### src/rtl/instr_fetch_unit.sv
// Instruction fetch front end: 16x4 program memory, fetch address walker and a
// prefetch FIFO presenting {instr, pc} to the core over a valid/ready handshake.
module instr_fetch_unit #(
    parameter int DEPTH = 4,
    parameter bit WRAP  = 1'b1
) (
    input  logic                     clk,
    input  logic                     reset_n,
    input  logic                     load_en,
    input  logic [3:0]               load_addr,
    input  logic [3:0]               load_data,
    input  logic                     start,
    input  logic                     stop,
    input  logic                     redirect,
    input  logic [3:0]               redirect_addr,
    output logic [3:0]               instr,
    output logic [3:0]               instr_pc,
    output logic                     instr_valid,
    input  logic                     instr_ready,
    output logic [$clog2(DEPTH):0]   level,
    output logic                     busy,
    output logic [1:0]               state_dbg
);

    localparam int PW = $clog2(DEPTH);
    localparam logic [PW:0] FULL_LVL = (PW+1)'(DEPTH);

    typedef enum logic [1:0] {
        ST_IDLE = 2'd0,
        ST_RUN  = 2'd1,
        ST_END  = 2'd2
    } state_e;

    state_e          state_q, state_d;
    logic [3:0]      fetch_addr_q, fetch_addr_d;
    logic [3:0]      mem_q [16];
    logic [3:0]      mem_d [16];
    logic [7:0]      fifo_q [DEPTH];
    logic [7:0]      fifo_d [DEPTH];
    logic [PW-1:0]   wr_ptr_q, wr_ptr_d;
    logic [PW-1:0]   rd_ptr_q, rd_ptr_d;
    logic [PW:0]     level_q, level_d;
    logic            push;
    logic            pop;

    // Handshake: a transfer happens at an edge where instr_valid and
    // instr_ready are both high and no redirect is flushing the FIFO.
    assign instr_valid = (level_q != '0);
    assign instr       = instr_valid ? fifo_q[rd_ptr_q][7:4] : 4'd0;
    assign instr_pc    = instr_valid ? fifo_q[rd_ptr_q][3:0] : 4'd0;
    assign level       = level_q;
    assign busy        = (state_q == ST_RUN);
    assign state_dbg   = state_q;

    assign pop  = instr_valid && instr_ready && !redirect;
    assign push = (state_q == ST_RUN) && !redirect && !stop &&
                  ((level_q < FULL_LVL) || pop);

    // Registered memory gives read-before-write against a same-edge load.
    always_comb begin
        mem_d = mem_q;
        if (load_en) mem_d[load_addr] = load_data;
    end

    always_comb begin
        state_d      = state_q;
        fetch_addr_d = fetch_addr_q;
        fifo_d       = fifo_q;
        wr_ptr_d     = wr_ptr_q;
        rd_ptr_d     = rd_ptr_q;
        level_d      = level_q;
        if (redirect) begin
            level_d      = '0;
            wr_ptr_d     = '0;
            rd_ptr_d     = '0;
            fetch_addr_d = redirect_addr;
            if (state_q == ST_END) state_d = ST_IDLE;
        end else begin
            if (push) begin
                fifo_d[wr_ptr_q] = {mem_q[fetch_addr_q], fetch_addr_q};
                wr_ptr_d         = wr_ptr_q + 1'b1;
                if (!WRAP && (fetch_addr_q == 4'd15)) fetch_addr_d = 4'd15;
                else                                  fetch_addr_d = fetch_addr_q + 4'd1;
            end
            if (pop) rd_ptr_d = rd_ptr_q + 1'b1;
            case ({push, pop})
                2'b10:   level_d = level_q + 1'b1;
                2'b01:   level_d = level_q - 1'b1;
                default: level_d = level_q;
            endcase
            case (state_q)
                ST_IDLE: if (start && !stop) state_d = ST_RUN;
                ST_RUN: begin
                    if (stop) state_d = ST_IDLE;
                    else if (push && !WRAP && (fetch_addr_q == 4'd15)) state_d = ST_END;
                end
                ST_END: begin
                    if (start && !stop) begin
                        state_d      = ST_RUN;
                        fetch_addr_d = 4'd0;
                    end
                end
                default: state_d = ST_IDLE;
            endcase
        end
    end

    always_ff @(posedge clk) begin
        if (!reset_n) begin
            state_q      <= ST_IDLE;
            fetch_addr_q <= 4'd0;
            wr_ptr_q     <= '0;
            rd_ptr_q     <= '0;
            level_q      <= '0;
            for (int i = 0; i < 16; i++) mem_q[i] <= 4'd0;
            for (int i = 0; i < DEPTH; i++) fifo_q[i] <= 8'd0;
        end else begin
            state_q      <= state_d;
            fetch_addr_q <= fetch_addr_d;
            wr_ptr_q     <= wr_ptr_d;
            rd_ptr_q     <= rd_ptr_d;
            level_q      <= level_d;
            mem_q        <= mem_d;
            fifo_q       <= fifo_d;
        end
    end

endmodule

### config.mk
export PLATFORM = ihp-sg13g2
export DESIGN_NAME = instr_fetch_unit
export DESIGN_NICKNAME = d
export VERILOG_FILES = /design/src/rtl/instr_fetch_unit.sv
export SDC_FILE = /design/constraint.sdc
export NUM_CORES = 1
export LEC_CHECK = 0
export BUFFER_PORTS_ARGS = -buffer_cell sg13g2_buf_4
export CAP_MARGIN = 20
export CORE_MARGIN = 20
export CORE_UTILIZATION = 45
export CTS_BUF_LIST = sg13g2_buf_4
export DETAILED_ROUTE_END_ITERATION = 8
export MAX_ROUTING_LAYER = Metal4
export RECOVER_POWER = 50
export SETUP_SLACK_MARGIN = 0.02
export SKIP_LAST_GASP = 1
export SLEW_MARGIN = 25
export SYNTH_ARGS = -nofsm -noshare
export SYNTH_HDL_FRONTEND = slang
export SYNTH_SLANG_ARGS = --single-unit
export TNS_END_PERCENT = 100
### constraint.sdc
create_clock -name clk -period 2.1 [get_ports clk]
set_clock_uncertainty 0.1 [all_clocks]
set_input_delay 0.21 -clock clk [delete_from_list [all_inputs] [get_ports clk]]
set_output_delay 0.21 -clock clk [all_outputs]
set_load 0.01 [all_outputs]
* Yosys cells after proc, flatten, opt, wreduce, memory -nomap -nowiden *
Cells that the tools add are included.

word-level totals
  register bits after elaboration = 109
  input bits = 19
  output and inout port bits = 15
  logic and storage cells = 92

cells by class
  $add $sub $neg = 5
  $lt $le $gt $ge = 7
  equality and inequality tests = 7
  mux-type cells = 24
  bitwise gates (word level) = 6
  reduce and logical (&&, ||, !) cells = 18

operators with widths
  cell                 count
  $bwmux 64            1
  $mux 4               9
  $bwmux 32            1
  $mux 8               3
  $bmux 4 s4           1
  $bmux 8 s2           1
  $demux 4 s4          1
  $demux 8 s2          1
  $ge 5x5->1 const B   2
  $not 4->5            2
  $logic_and 1x1->1    8
  $mux 2               4
  $ge 3x3->1 const B   2
  $not 2->3            2
  $pmux 3 s2           1
  $lt 5x1->1 const B   1
  $add 2x1->2 const B  2
  $add 4x1->4 const B  1
  $eq 2x1->1 const B   2
  $eq 2x2->1 const B   2
  $pmux 2 s2           1
  $reduce_or 2->1      2
  $add 3x1->3 const B  1
  $lt 3x1->1 const B   1
  other kinds (13)     15

* Longest topological paths before layout *
Gate-level depths: netlist of the first run.

  word-level depth = 9
  depth in mapped cells = 7
  mapped depth without buffers = 5

* Least setup slack after synthesis of the first run *
OpenSTA, ideal clock, no wires.

  kind = reg-to-reg
  from = reg state_q[0], in the netlist state_dbg[0]
  to = reg fifo_q[21] in the netlist's numbering
  library setup time = 0.117 ns
  arrival = 0.989 ns
  data required time = 1.883 ns
  path slack = 0.894 ns
  cell stages (with the launch flop) = 8
  buffers on the path = 2
  cells stage by stage = dfrbpq_1 -> nor2b_2 -> nand2_2 -> buf_8 -> nor4_2 -> buf_8 -> mux2_1 -> and2_1

on the way
  cells in the longest elaborated chain, start to end = 5

RTL lines
  what                               line  text
  start: declaration                 34    state_e state_q, state_d;
  start signal: assignment           118   state_q <= state_d;
  $eq 2x1->1                         56    assign push = (state_q == ST_RUN) && !redirect && !stop &&
  $logic_and 1x1->1 (3 in a row)     56
  $reduce_and 2->1 (no source line)  n/a
  end signal: assignment             124   fifo_q <= fifo_d;
  end: declaration                   38    logic [7:0] fifo_q [DEPTH];

Every way passes these cells.
A chain may end at the register's enable or synchronous reset.

* Worst setup path in the final report of the first run *
  from = reg state_q[0], in the netlist state_dbg[0]
  to = reg fifo_q[10] in the netlist's numbering

The elaborated chain is that of the path after synthesis.

==> metrics, run 1 <==
Worst-Skew Late Latency approximately 0.31 ns; Die ar. 37200 um^2; slew margin rel. 0.816; Min Clock Period, post-route approximately 1.7 ns; Remaining DRCs 0; Synth Register Bits 108; CTS tree done; Max Freq 0.578 GHz; share of layout cells above drive strength 1 0.102; Yosys Warn Count 1; Clock Sinks about 110; number of global-route vias before repair a little under 4000; final slew viol count 0; length of routed Metal3 wiring ~7100 um; post-synthesis cell area around 11000 um^2; H-tree depth 4; fillcell total around 1200; via/cell ratio ~5.5; Power Dens Cells roughly 320 nW/um^2; Critical path origin state_dbg[0]; post-detailed-route wirelength per cell around 26 um; Critical R2R Launch state_dbg[0]; largest stage delay on the critical path slightly below 0.3 ns; 1st-iter DRT viols between 100 and 150; Post-DRT Antenna Nets 0; Fin Setup TNS 0 ns; Rows 39; Crit-path slowest cell buf_1; first-pass GRT wire length 26600 um; crit share post-route 0.824; Worst Hold Path EP state_dbg[0]; most frequent cells in the layout dfrbpq_1, tiehi, and2_1; WL final approximately 17000 um; ant diodes 0; hold depth 3; status finished with violations; chip width 193 um; FF-to-FF End fifo_q[10]; WL Metal2 9490 um; Critical Path RT 2.19 ns; Worst-Margin Slew 0.462 ns; post-synth cell types 34; clock buffer depth 2; failing checks fanout limit; post-DP HPWL approximately 13000 um; Max FO, Critical Path 8; Setup Fix Bufs, Post-CTS 0; Area growth syn-to-layout 12.4%; Clock Tree Root buf_4; routed wl Metal4 between 100 and 150 um; top sig layer Metal4; clk slew on worst S/H paths ~0.050 ns; largest net degree at the start of global routing 17; synthesized area per cell between 20 and 25 um^2; startpoint types register; 1st-pass router iterations 4; Power Total between 0.003 and 0.004 W; Die Ht a little under 200 um; Final setup viols 0; Critical Path End Type register; crit-path cells nor2b_1 -> nand2_1 -> nor4_2 -> buf_1 -> mux2_1 -> and2_1; Fin. Hold Viols 0; IO Port Bufs 32; vias around 3500; Tightest Hold Check Type input pin to register; Finished Layout Cells between 600 and 700; CP arrival 1.82 ns; initial antenna violation count 0; Pleak between 700 and 800 nW; worst vdd ir 0.00673 V; max-cap violation count 0; Reg2Reg Setup Slack roughly 0.37 ns; CTS Buf Count 17; Crit Path Class register to register; RePlAce Congestion between 0.5 and 0.6; Tapcells 0; R2R cell count 6; # nets final between 600 and 700; Synth Instances between 400 and 500; sequential area share after synthesis 0.502; HP Start redirect; total track usage 0.0896; dpl cells 613; Ports 34; Congestion Overflow GR 0; unrepaired setup endpoints after global routing no; core area between 20000 and 25000 um^2; max-fanout violation count 1; Initial Utilization 0.468
## critical path: cells and delay by family (launching register included)
family	cells	cell delay [ns]
buf+inv	1	0.29
flops	1	0.21
mux	1	0.22
simple gates	4	0.79
## flip-flops by register name (all words and copies together) (netlist names)
signal        count
mem_q            64
rd_ptr_q          2
wr_ptr_q          2
fetch_addr_q      4
state_dbg         1
level             3
fifo_q           32
## cell usage after synthesis
| library cell | n | share of area |
|---|---|---|
| nand3b_1 | 1 | 0.0012 |
| inv_1 | 8 | 0.0041 |
| nand3_1 | 3 | 0.0026 |
| or2_1 | 1 | 0.00086 |
| buf_1 | 26 | 0.018 |
| xnor2_1 | 4 | 0.0055 |
| mux2_1 | 101 | 0.17 |
| dfrbpq_1 | 108 | 0.50 |
| nor3_1 | 1 | 0.00086 |
| buf_16 | 1 | 0.0043 |
| o21ai_1 | 12 | 0.010 |
| tiehi | 1 | 0.00069 |
| nand2b_1 | 3 | 0.0026 |
| nor4_1 | 1 | 0.0010 |
| nor2_2 | 10 | 0.010 |
| nor2b_2 | 1 | 0.0012 |
| mux4_1 | 25 | 0.090 |
| or3_1 | 1 | 0.0012 |
| buf_4 | 1 | 0.0014 |
| nand2_2 | 3 | 0.0031 |
| buf_2 | 3 | 0.0026 |
| tielo | 1 | 0.00069 |
| nor2_1 | 8 | 0.0055 |
| nand4_1 | 3 | 0.0031 |
| nor4_2 | 4 | 0.0083 |
| xor2_1 | 5 | 0.0069 |
| a21oi_1 | 8 | 0.0069 |
| nand2b_2 | 1 | 0.0014 |
| buf_8 | 11 | 0.025 |
| nand2_1 | 6 | 0.0041 |
| and2_1 | 103 | 0.089 |
| a221oi_1 | 1 | 0.0014 |
| nor2b_1 | 4 | 0.0034 |
| nor3_2 | 4 | 0.0062 |
## power breakdown
part,internal [W],switching [W],total [W]
Combinational,0.000112,0.000108,0.000220
Sequential,0.00280,0.0000161,0.00281
Clock,0.000302,0.000431,0.000734
Total,0.00321,0.000556,0.00377
## per-layer routing
layer   global-route usage  vias up
Metal1                   -     1959
Metal2               0.168     1510
Metal3              0.0985       32
Metal4                   0        0
Metal5                   -        -
## timing repair
action                                 4_1_cts  5_1_grt
endpoints found under the hold margin        4        1
hold buffers                                 3        1
resized for setup                            0        0
setup endpoints to repair                    0        0
## worst max path at each step
stage                       end  depth (start not counted)
global route          fifo_q[8]                          6
detailed placement   fifo_q[13]                          7
floorplan            fifo_q[21]                          7
global placement     fifo_q[10]                          7
finish               fifo_q[10]                          6
CTS                 instr_pc[2]                          4
## final cells by class
| type | count | area, um^2 | share of cell area |
|---|---|---|---|
| flip-flops and latches | 108 | 5290 | 0.447 |
| tie cells | 109 | 791 | 0.0668 |
| multi-input cells | 314 | 4630 | 0.391 |
| repair buffers | 78 | 811 | 0.0685 |
| inverters | 8 | 43.5 | 0.00368 |
| clock inverters | 4 | 21.8 | 0.00184 |
| clock buffers | 17 | 247 | 0.0208 |
## cells by family after synthesis
logic type,share of synthesized area
DFF,0.502
xor gates and xnor gates,0.0124
and+or+nand+nor,0.146
other,0.00138
muxes,0.264
buffers and inverters,0.0550
AOI/OAI and AO/OA,0.0186
## stage by stage
step	area, um^2	setup WS, ns	hold slack (ns)	utilization
2_1_floorplan	11300	0.894	0.204	-
4_1_cts	11900	0.356	0.0175	0.527
3_3_place_gp	11500	0.586	0.207	0.513
5_1_grt	11800	0.225	0.00679	0.526
3_5_place_dp	11500	0.550	0.208	0.513
6_report	11800	0.369	0.0439	0.526
Power figures use the tool's default switching activity.
==> inputs of run 2 (changes only) <==
--- a/config.mk
+++ b/config.mk
@@ -12,6 +12,7 @@
 export CTS_BUF_LIST = sg13g2_buf_4
 export DETAILED_ROUTE_END_ITERATION = 8
 export MAX_ROUTING_LAYER = Metal4
+export PLACE_DENSITY = 0.66
 export RECOVER_POWER = 50
 export SETUP_SLACK_MARGIN = 0.02
 export SKIP_LAST_GASP = 1
==> constraint.sdc (replaced) <==
create_clock -name clk -period 1.5 [get_ports clk]
set_clock_uncertainty 0.1 [all_clocks]
set_input_delay 0.15 -clock clk [delete_from_list [all_inputs] [get_ports clk]]
set_output_delay 0.15 -clock clk [all_outputs]
set_load 0.01 [all_outputs]
==> run 2 against run 1 <==
Against the previous run:
- the run still ends with fanout limit unresolved
- core utilization increased by 0.83 points
- die area unchanged
- setup slack got worse by 0.24 ns
- sequential share of layout area decreased by 0.69 points
- clock power increased by 39%
- power increased by 40%
- sequential power increased by 40%
- global-route usage increased by 0.22 points
- worst hold slack got worse by 0.012 ns
- via count increased by 4.2%
- critical path type unchanged
- largest cell class unchanged
- highest routed layer unchanged
==> metrics, run 2 (synthesis gave the netlist of run 1 again) <==
most frequent cells in the layout dfrbpq_1, tiehi, and2_1; clk slew on worst S/H paths 0.05 ns; Clock Tree Root buf_4; status finished with violations; Worst-Skew Late Latency ~0.31 ns; WL Metal2 9210 um; routed wl Metal4 around 200 um; fin util 0.534; max reg flops between 60 and 70; post-detailed-route wirelength per cell approximately 26 um; largest stage delay on the critical path around 0.2 ns; Congestion Overflow GR 0; max-fanout violation count 1; Post-DRT Antenna Nets 0; Die Ht 193 um; max-cap violation count 0; failing checks fanout limit; length of routed Metal3 wiring roughly 7900 um; share of layout cells above drive strength 1 0.104; initial antenna violation count 0; Fin Setup TNS 0 ns; Worst-Margin Slew approximately 0.45 ns; Fin. Hold Viols 0; 1st-pass router iterations 4; CTS tree done; top flop regs mem_q: 64 flops, fifo_q: 32 flops, fetch_addr_q: 4 flops; # nets final 671; chip width a little under 200 um; Tapcells 0; RePlAce Congestion roughly 0.60; Clock Sinks between 100 and 150; Ports 34; IO Port Bufs 32; Min Clock Period, post-route 1.37 ns; Area growth syn-to-layout 14.2%; Final setup viols 0; CP arrival 1.46 ns; via/cell ratio approximately 5.6; crit-path cells buf_2 -> buf_2 -> mux2_1 -> mux4_1 -> mux2_1 -> inv_1 -> a21oi_1; Rows 39; unrepaired setup endpoints after global routing no; first-pass GRT wire length ~27000 um; crit share post-route 0.913; ant diodes 0; Critical Path End Type register; slew margin rel. 0.819; Critical Path RT around 1.6 ns; Initial Utilization 0.468; Setup Fix Bufs, Post-CTS 0; worst vdd ir approximately 0.0046 V; Tightest Hold Check Type input pin to register; final slew viol count 0; total track usage 0.0918; Crit Path Class register to register; Finished Layout Cells roughly 650; Crit-path slowest cell dfrbpq_1; Max Freq 0.730 GHz; post-DP HPWL 13600 um; clock buffer depth 2; Pleak 710 nW; 1st-iter DRT viols about 170; CTS Buf Count 17; Power Dens Cells between 400 and 500 nW/um^2; setup slack after placement around 0.13 ns; dpl cells between 600 and 700; worst setup margin between 0.1 and 0.15 ns; Die ar. 37200 um^2; WL final around 17000 um; number of global-route vias before repair between 4000 and 5000; H-tree depth 4; largest net degree at the start of global routing 17; Max FO, Critical Path 7; Largest Register mem_q; startpoint types register; core area roughly 23000 um^2; vias roughly 3600; Remaining DRCs 0
## run 2: changes by cell type in the layout (fill, tap and decap cells not counted), moves of 3 or more
cell | previous run | this run
buf_2 | 3 | 11
buf_8 | 0 | 3
nor2_2 | 10 | 0
buf_4 | 42 | 46
nor2_1 | 8 | 18
dlygate4sd3_1 | 4 | 9
## run 2: worst max-delay path: cells and delay by family, from the launching register on
family          cells  cell delay [ns]
compound gates      1             0.08
mux                 3             0.49
buf+inv             3             0.38
flops               1             0.20
## run 2: path summary, 6_finish.rpt
path / startpoint / depth (start not counted) / endpoint / slack (ns)
max: fetch_addr_q[2] / 7 / fifo_q[12] / 0.13
min: reset_n / 3 / fifo_q[0] / 0.03
max reg2reg: fetch_addr_q[2] / 7 / fifo_q[12] / 0.13
min reg2reg: fifo_q[20] / 2 / fifo_q[20] / 0.24
## run 2: per-layer routing
layer   vias to the layer above  track usage  part of all wire
Metal1                     1996            -                 -
Metal2                     1627        0.163              0.53
Metal3                       25        0.107              0.46
Metal4                        0     0.000967             0.011
Metal5                        -            -                 0
## run 2: repair_timing
| action | in CTS | in global routing |
|---|---|---|
| hold endpoints to repair | 6 | 4 |
| resized for setup | 0 | 3 |
| hold buffers | 7 | 2 |
| endpoints found under the setup margin | 0 | 8 |
## run 2: metrics by stage
stage | total power, W | hold slack [ns] | instance area (um^2)
floorplan | 0.00424 | 0.177 | 11300
global placement | 0.00430 | 0.201 | 11700
detailed placement | 0.00431 | 0.210 | 11700
CTS | 0.00533 | 0.00112 | 12100
global route | 0.00545 | 0.00222 | 12000
finish | 0.00528 | 0.0319 | 12000
## run 2: power breakdown
group / total [W] / internal [W] / switching, W
logic: 0.000331 / 0.000172 / 0.000159
registers: 0.00393 / 0.00392 / 0.0000163
clock network: 0.00102 / 0.000423 / 0.000594
## run 2: area by class of cell
class | count | area (um^2)
fill | 1231 | 10500
sequential | 108 | 5290
multi-input combinational | 314 | 4580
timing repair buffer | 94 | 1050
tie | 109 | 791
clock buffer | 17 | 247
inverter | 8 | 43.5
clock inverter | 4 | 21.8
==> inputs of run 3 (changes only) <==
--- a/config.mk
+++ b/config.mk
@@ -5,14 +5,16 @@
 export SDC_FILE = /design/constraint.sdc
 export NUM_CORES = 1
 export LEC_CHECK = 0
+export ABC_AREA = 1
 export BUFFER_PORTS_ARGS = -buffer_cell sg13g2_buf_4
 export CAP_MARGIN = 20
 export CORE_MARGIN = 20
-export CORE_UTILIZATION = 45
+export CORE_UTILIZATION = 50
 export CTS_BUF_LIST = sg13g2_buf_4
 export DETAILED_ROUTE_END_ITERATION = 8
+export HOLD_SLACK_MARGIN = 0.08
 export MAX_ROUTING_LAYER = Metal4
-export PLACE_DENSITY = 0.66
+export PLACE_DENSITY = 0.72
 export RECOVER_POWER = 50
 export SETUP_SLACK_MARGIN = 0.02
 export SKIP_LAST_GASP = 1
==> run 3 against run 2 <==
Against the previous run:
- the run still ends with fanout limit unresolved
- first-iteration DRC count is 77% higher
- worst hold slack better by 0.097 ns
- combinational power is 21% higher
- synthesized cell count is 56% higher
- die area is 7.2% lower
- core utilization is 7.0 points higher
- via count is 44% higher
- non-clock buffer count is 8 higher
- area after synthesis is 1.1% higher
- fmax is 5.6% lower
- setup slack worse by 0.081 ns
- register-to-register slack worse by 0.05 ns
- highest routed layer unchanged
==> metrics, run 3 <==
top flop regs mem_q: 64 flops, fifo_q: 32 flops, fetch_addr_q: 4 flops; XOR/XNOR Fraction of Synth Area 0; most common cell after layout, fill and taps aside a21oi_1; Simple-Gate Fraction of Synth Area 0.202; CTS tree done; status finished with violations; CTS Buf Count 17; Worst-Margin Slew between 0.3 and 0.4 ns; Final setup viols 0; HP Start load_addr[2]; first-pass GRT wire length about 33000 um; WL final ~20000 um; 1st-pass router iterations 5; clock buffer depth 2; cell taking the most area after synthesis dfrbpq_1; fraction of synthesized area in multiplexers 0; Reg2Reg Setup Slack approximately 0.08 ns; Most used DFF post-synth dfrbpq_1; crit share post-route 0.967; Crit Path Class input pin to register; Clock Tree Root buf_4; Tightest Hold Check Type input pin to register; CP most frequent cell nor2_2; post-detailed-route wirelength per cell about 22 um; Finished Cell Area about 12000 um^2; max-fanout violation count 1; Clock Sinks between 100 and 150; main combinational cell family by area after synthesis simple AND/OR/NAND/NOR gates; synth top area cells dfrbpq_1, a21oi_1, o21ai_1; initial antenna violation count 0; Synth Instances between 700 and 800; R2R cell count 9; IO Port Bufs 32; Tapcells 0; instance area at placement roughly 12000 um^2; Fin. Hold Viols 0; max reg flops 64; ant diodes 0; top cells by count, synth a21oi_1, dfrbpq_1, nand2_1; top sig layer Metal4; Pleak ~550 nW; most frequent cells in the layout a21oi_1, nand2_1, tiehi; FF-to-FF End fifo_q[29]; Max FO, Critical Path 8; total track usage 0.115; # nets final approximately 940; Post-DRT Antenna Nets 0; Die Ht between 150 and 200 um; Ports 34; WL Metal2 10800 um; length of routed Metal3 wiring between 8000 and 9000 um; share of layout cells above drive strength 1 0.0962; clk slew on worst S/H paths 0.05 ns; Critical Path End Type register; Fin Setup TNS 0 ns; vias approximately 5300; Congestion Overflow GR 0; failing checks fanout limit; post-synth cell types 30; unrepaired setup endpoints after global routing yes; final slew viol count 0; Min Clock Period, post-route 1.45 ns; sequential area share after synthesis 0.497; startpoint types input pin; H-tree depth 4; share of the synthesized area in the top cell type 0.497; Worst Hold Path EP mem_q[20]; Largest Register mem_q; fillcell total between 1000 and 1500; dpl cells roughly 900; max-cap violation count 0; largest net degree at the start of global routing 17; largest stage delay on the critical path around 0.36 ns; Crit-path slowest cell dlygate4sd3_1; Max Freq slightly below 0.7 GHz; post-synthesis cell area ~11000 um^2; hold depth 4; Initial Utilization 0.523; number of global-route vias before repair 5250; Critical Path RT approximately 1.6 ns; Die ar. approximately 35000 um^2; crit-path cells dlygate4sd3_1 -> buf_4 -> nor2_2 -> o21ai_1 -> nor2_2 -> nand3_1 -> buf_1 -> nand2b_1 -> nand2_1 -> a21oi_1; RePlAce Congestion ~0.60; Area growth syn-to-layout 15.5%; Finished Layout Cells approximately 900; Power Dens Cells between 400 and 500 nW/um^2; via/cell ratio between 5 and 6; synthesized area per cell between 10 and 15 um^2; top-count cell post-synth a21oi_1; Compound-Gate Fraction of Synth Area 0.193; Remaining DRCs 0; Synth Register Bits about 110; chip width 186 um; slew margin rel. 0.846; worst vdd ir 0.00722 V; core area approximately 20000 um^2; Rows 37; Critical R2R Launch state_dbg[0]; 1st-iter DRT viols about 300; CP arrival around 1.5 ns; Worst-Skew Late Latency roughly 0.30 ns; Yosys Warn Count 1; routed wl Metal4 about 770 um; post-DP HPWL ~16000 um
==> run 3: through the flow <==
step | total power [W] | hold WS [ns] | setup slack [ns] | util
2_1_floorplan | 0.00428 | 0.141 | 0.393 | -
3_3_place_gp | 0.00438 | 0.175 | 0.149 | 0.577
3_5_place_dp | 0.00439 | 0.182 | 0.138 | 0.577
4_1_cts | 0.00542 | 0.141 | 0.0355 | 0.606
5_1_grt | 0.00557 | 0.125 | -0.00148 | 0.604
6_report | 0.00539 | 0.128 | 0.0488 | 0.604
==> run 3: metal layers <==
layer	vias to the layer above	track usage
Metal1	2738	-
Metal2	2393	0.216
Metal3	138	0.127
Metal4	0	0
Metal5	-	-
==> run 3: worst max-delay path by stage <==
stage | slack (ns) | endpoint | cells past startpoint | startpoint
after floorplan | 0.39 | fifo_q[20] | 8 | state_dbg[0]
after global placement | 0.15 | fifo_q[30] | 8 | fetch_addr_q[0]
after detailed placement | 0.14 | fifo_q[13] | 8 | state_dbg[0]
after CTS | 0.04 | instr_pc[1] | 6 | rd_ptr_q[0]
after global routing | -0.001 | fifo_q[29] | 9 | state_dbg[0]
final | 0.05 | fifo_q[29] | 10 | stop
==> run 3: cells by family after synthesis <==
logic type,after synthesis
flip-flops,108
buffers and inverters,151
AO/OA/AOI/OAI,223
other,2
AND/OR/NAND/NOR,255
==> run 3: where the power goes <==
group | switching [W] | internal [W] | total (W)
clock network | 0.000605 | 0.000423 | 0.00103
logic | 0.000261 | 0.000138 | 0.000399
registers | 0.0000253 | 0.00394 | 0.00396
total | 0.000891 | 0.00450 | 0.00539
==> run 3: final cells by class <==
cell class	instances	area, um^2	area share
sequential	108	5300	0.431
multi-input combinational	478	4170	0.340
timing repair buffer	102	1130	0.0920
tie	109	791	0.0644
inverter	107	630	0.0512
clock buffer	17	247	0.0201
clock inverter	4	21.8	0.00177
==> run 3: worst max-delay path: cells and delay by family <==
kind	cells	cell delay, ns
compound gates	2	0.18
buf+inv	3	0.65
simple gates	5	0.53
==> run 3: repair_timing <==
| action | CTS | global route |
|---|---|---|
| pin swaps | 0 | 0 |
| setup buffers | 0 | 2 |
| hold buffers | 19 | 0 |
| resized for setup | 5 | 7 |
| setup endpoints to repair | 8 | 17 |
| endpoints found under the hold margin | 38 | 0 |
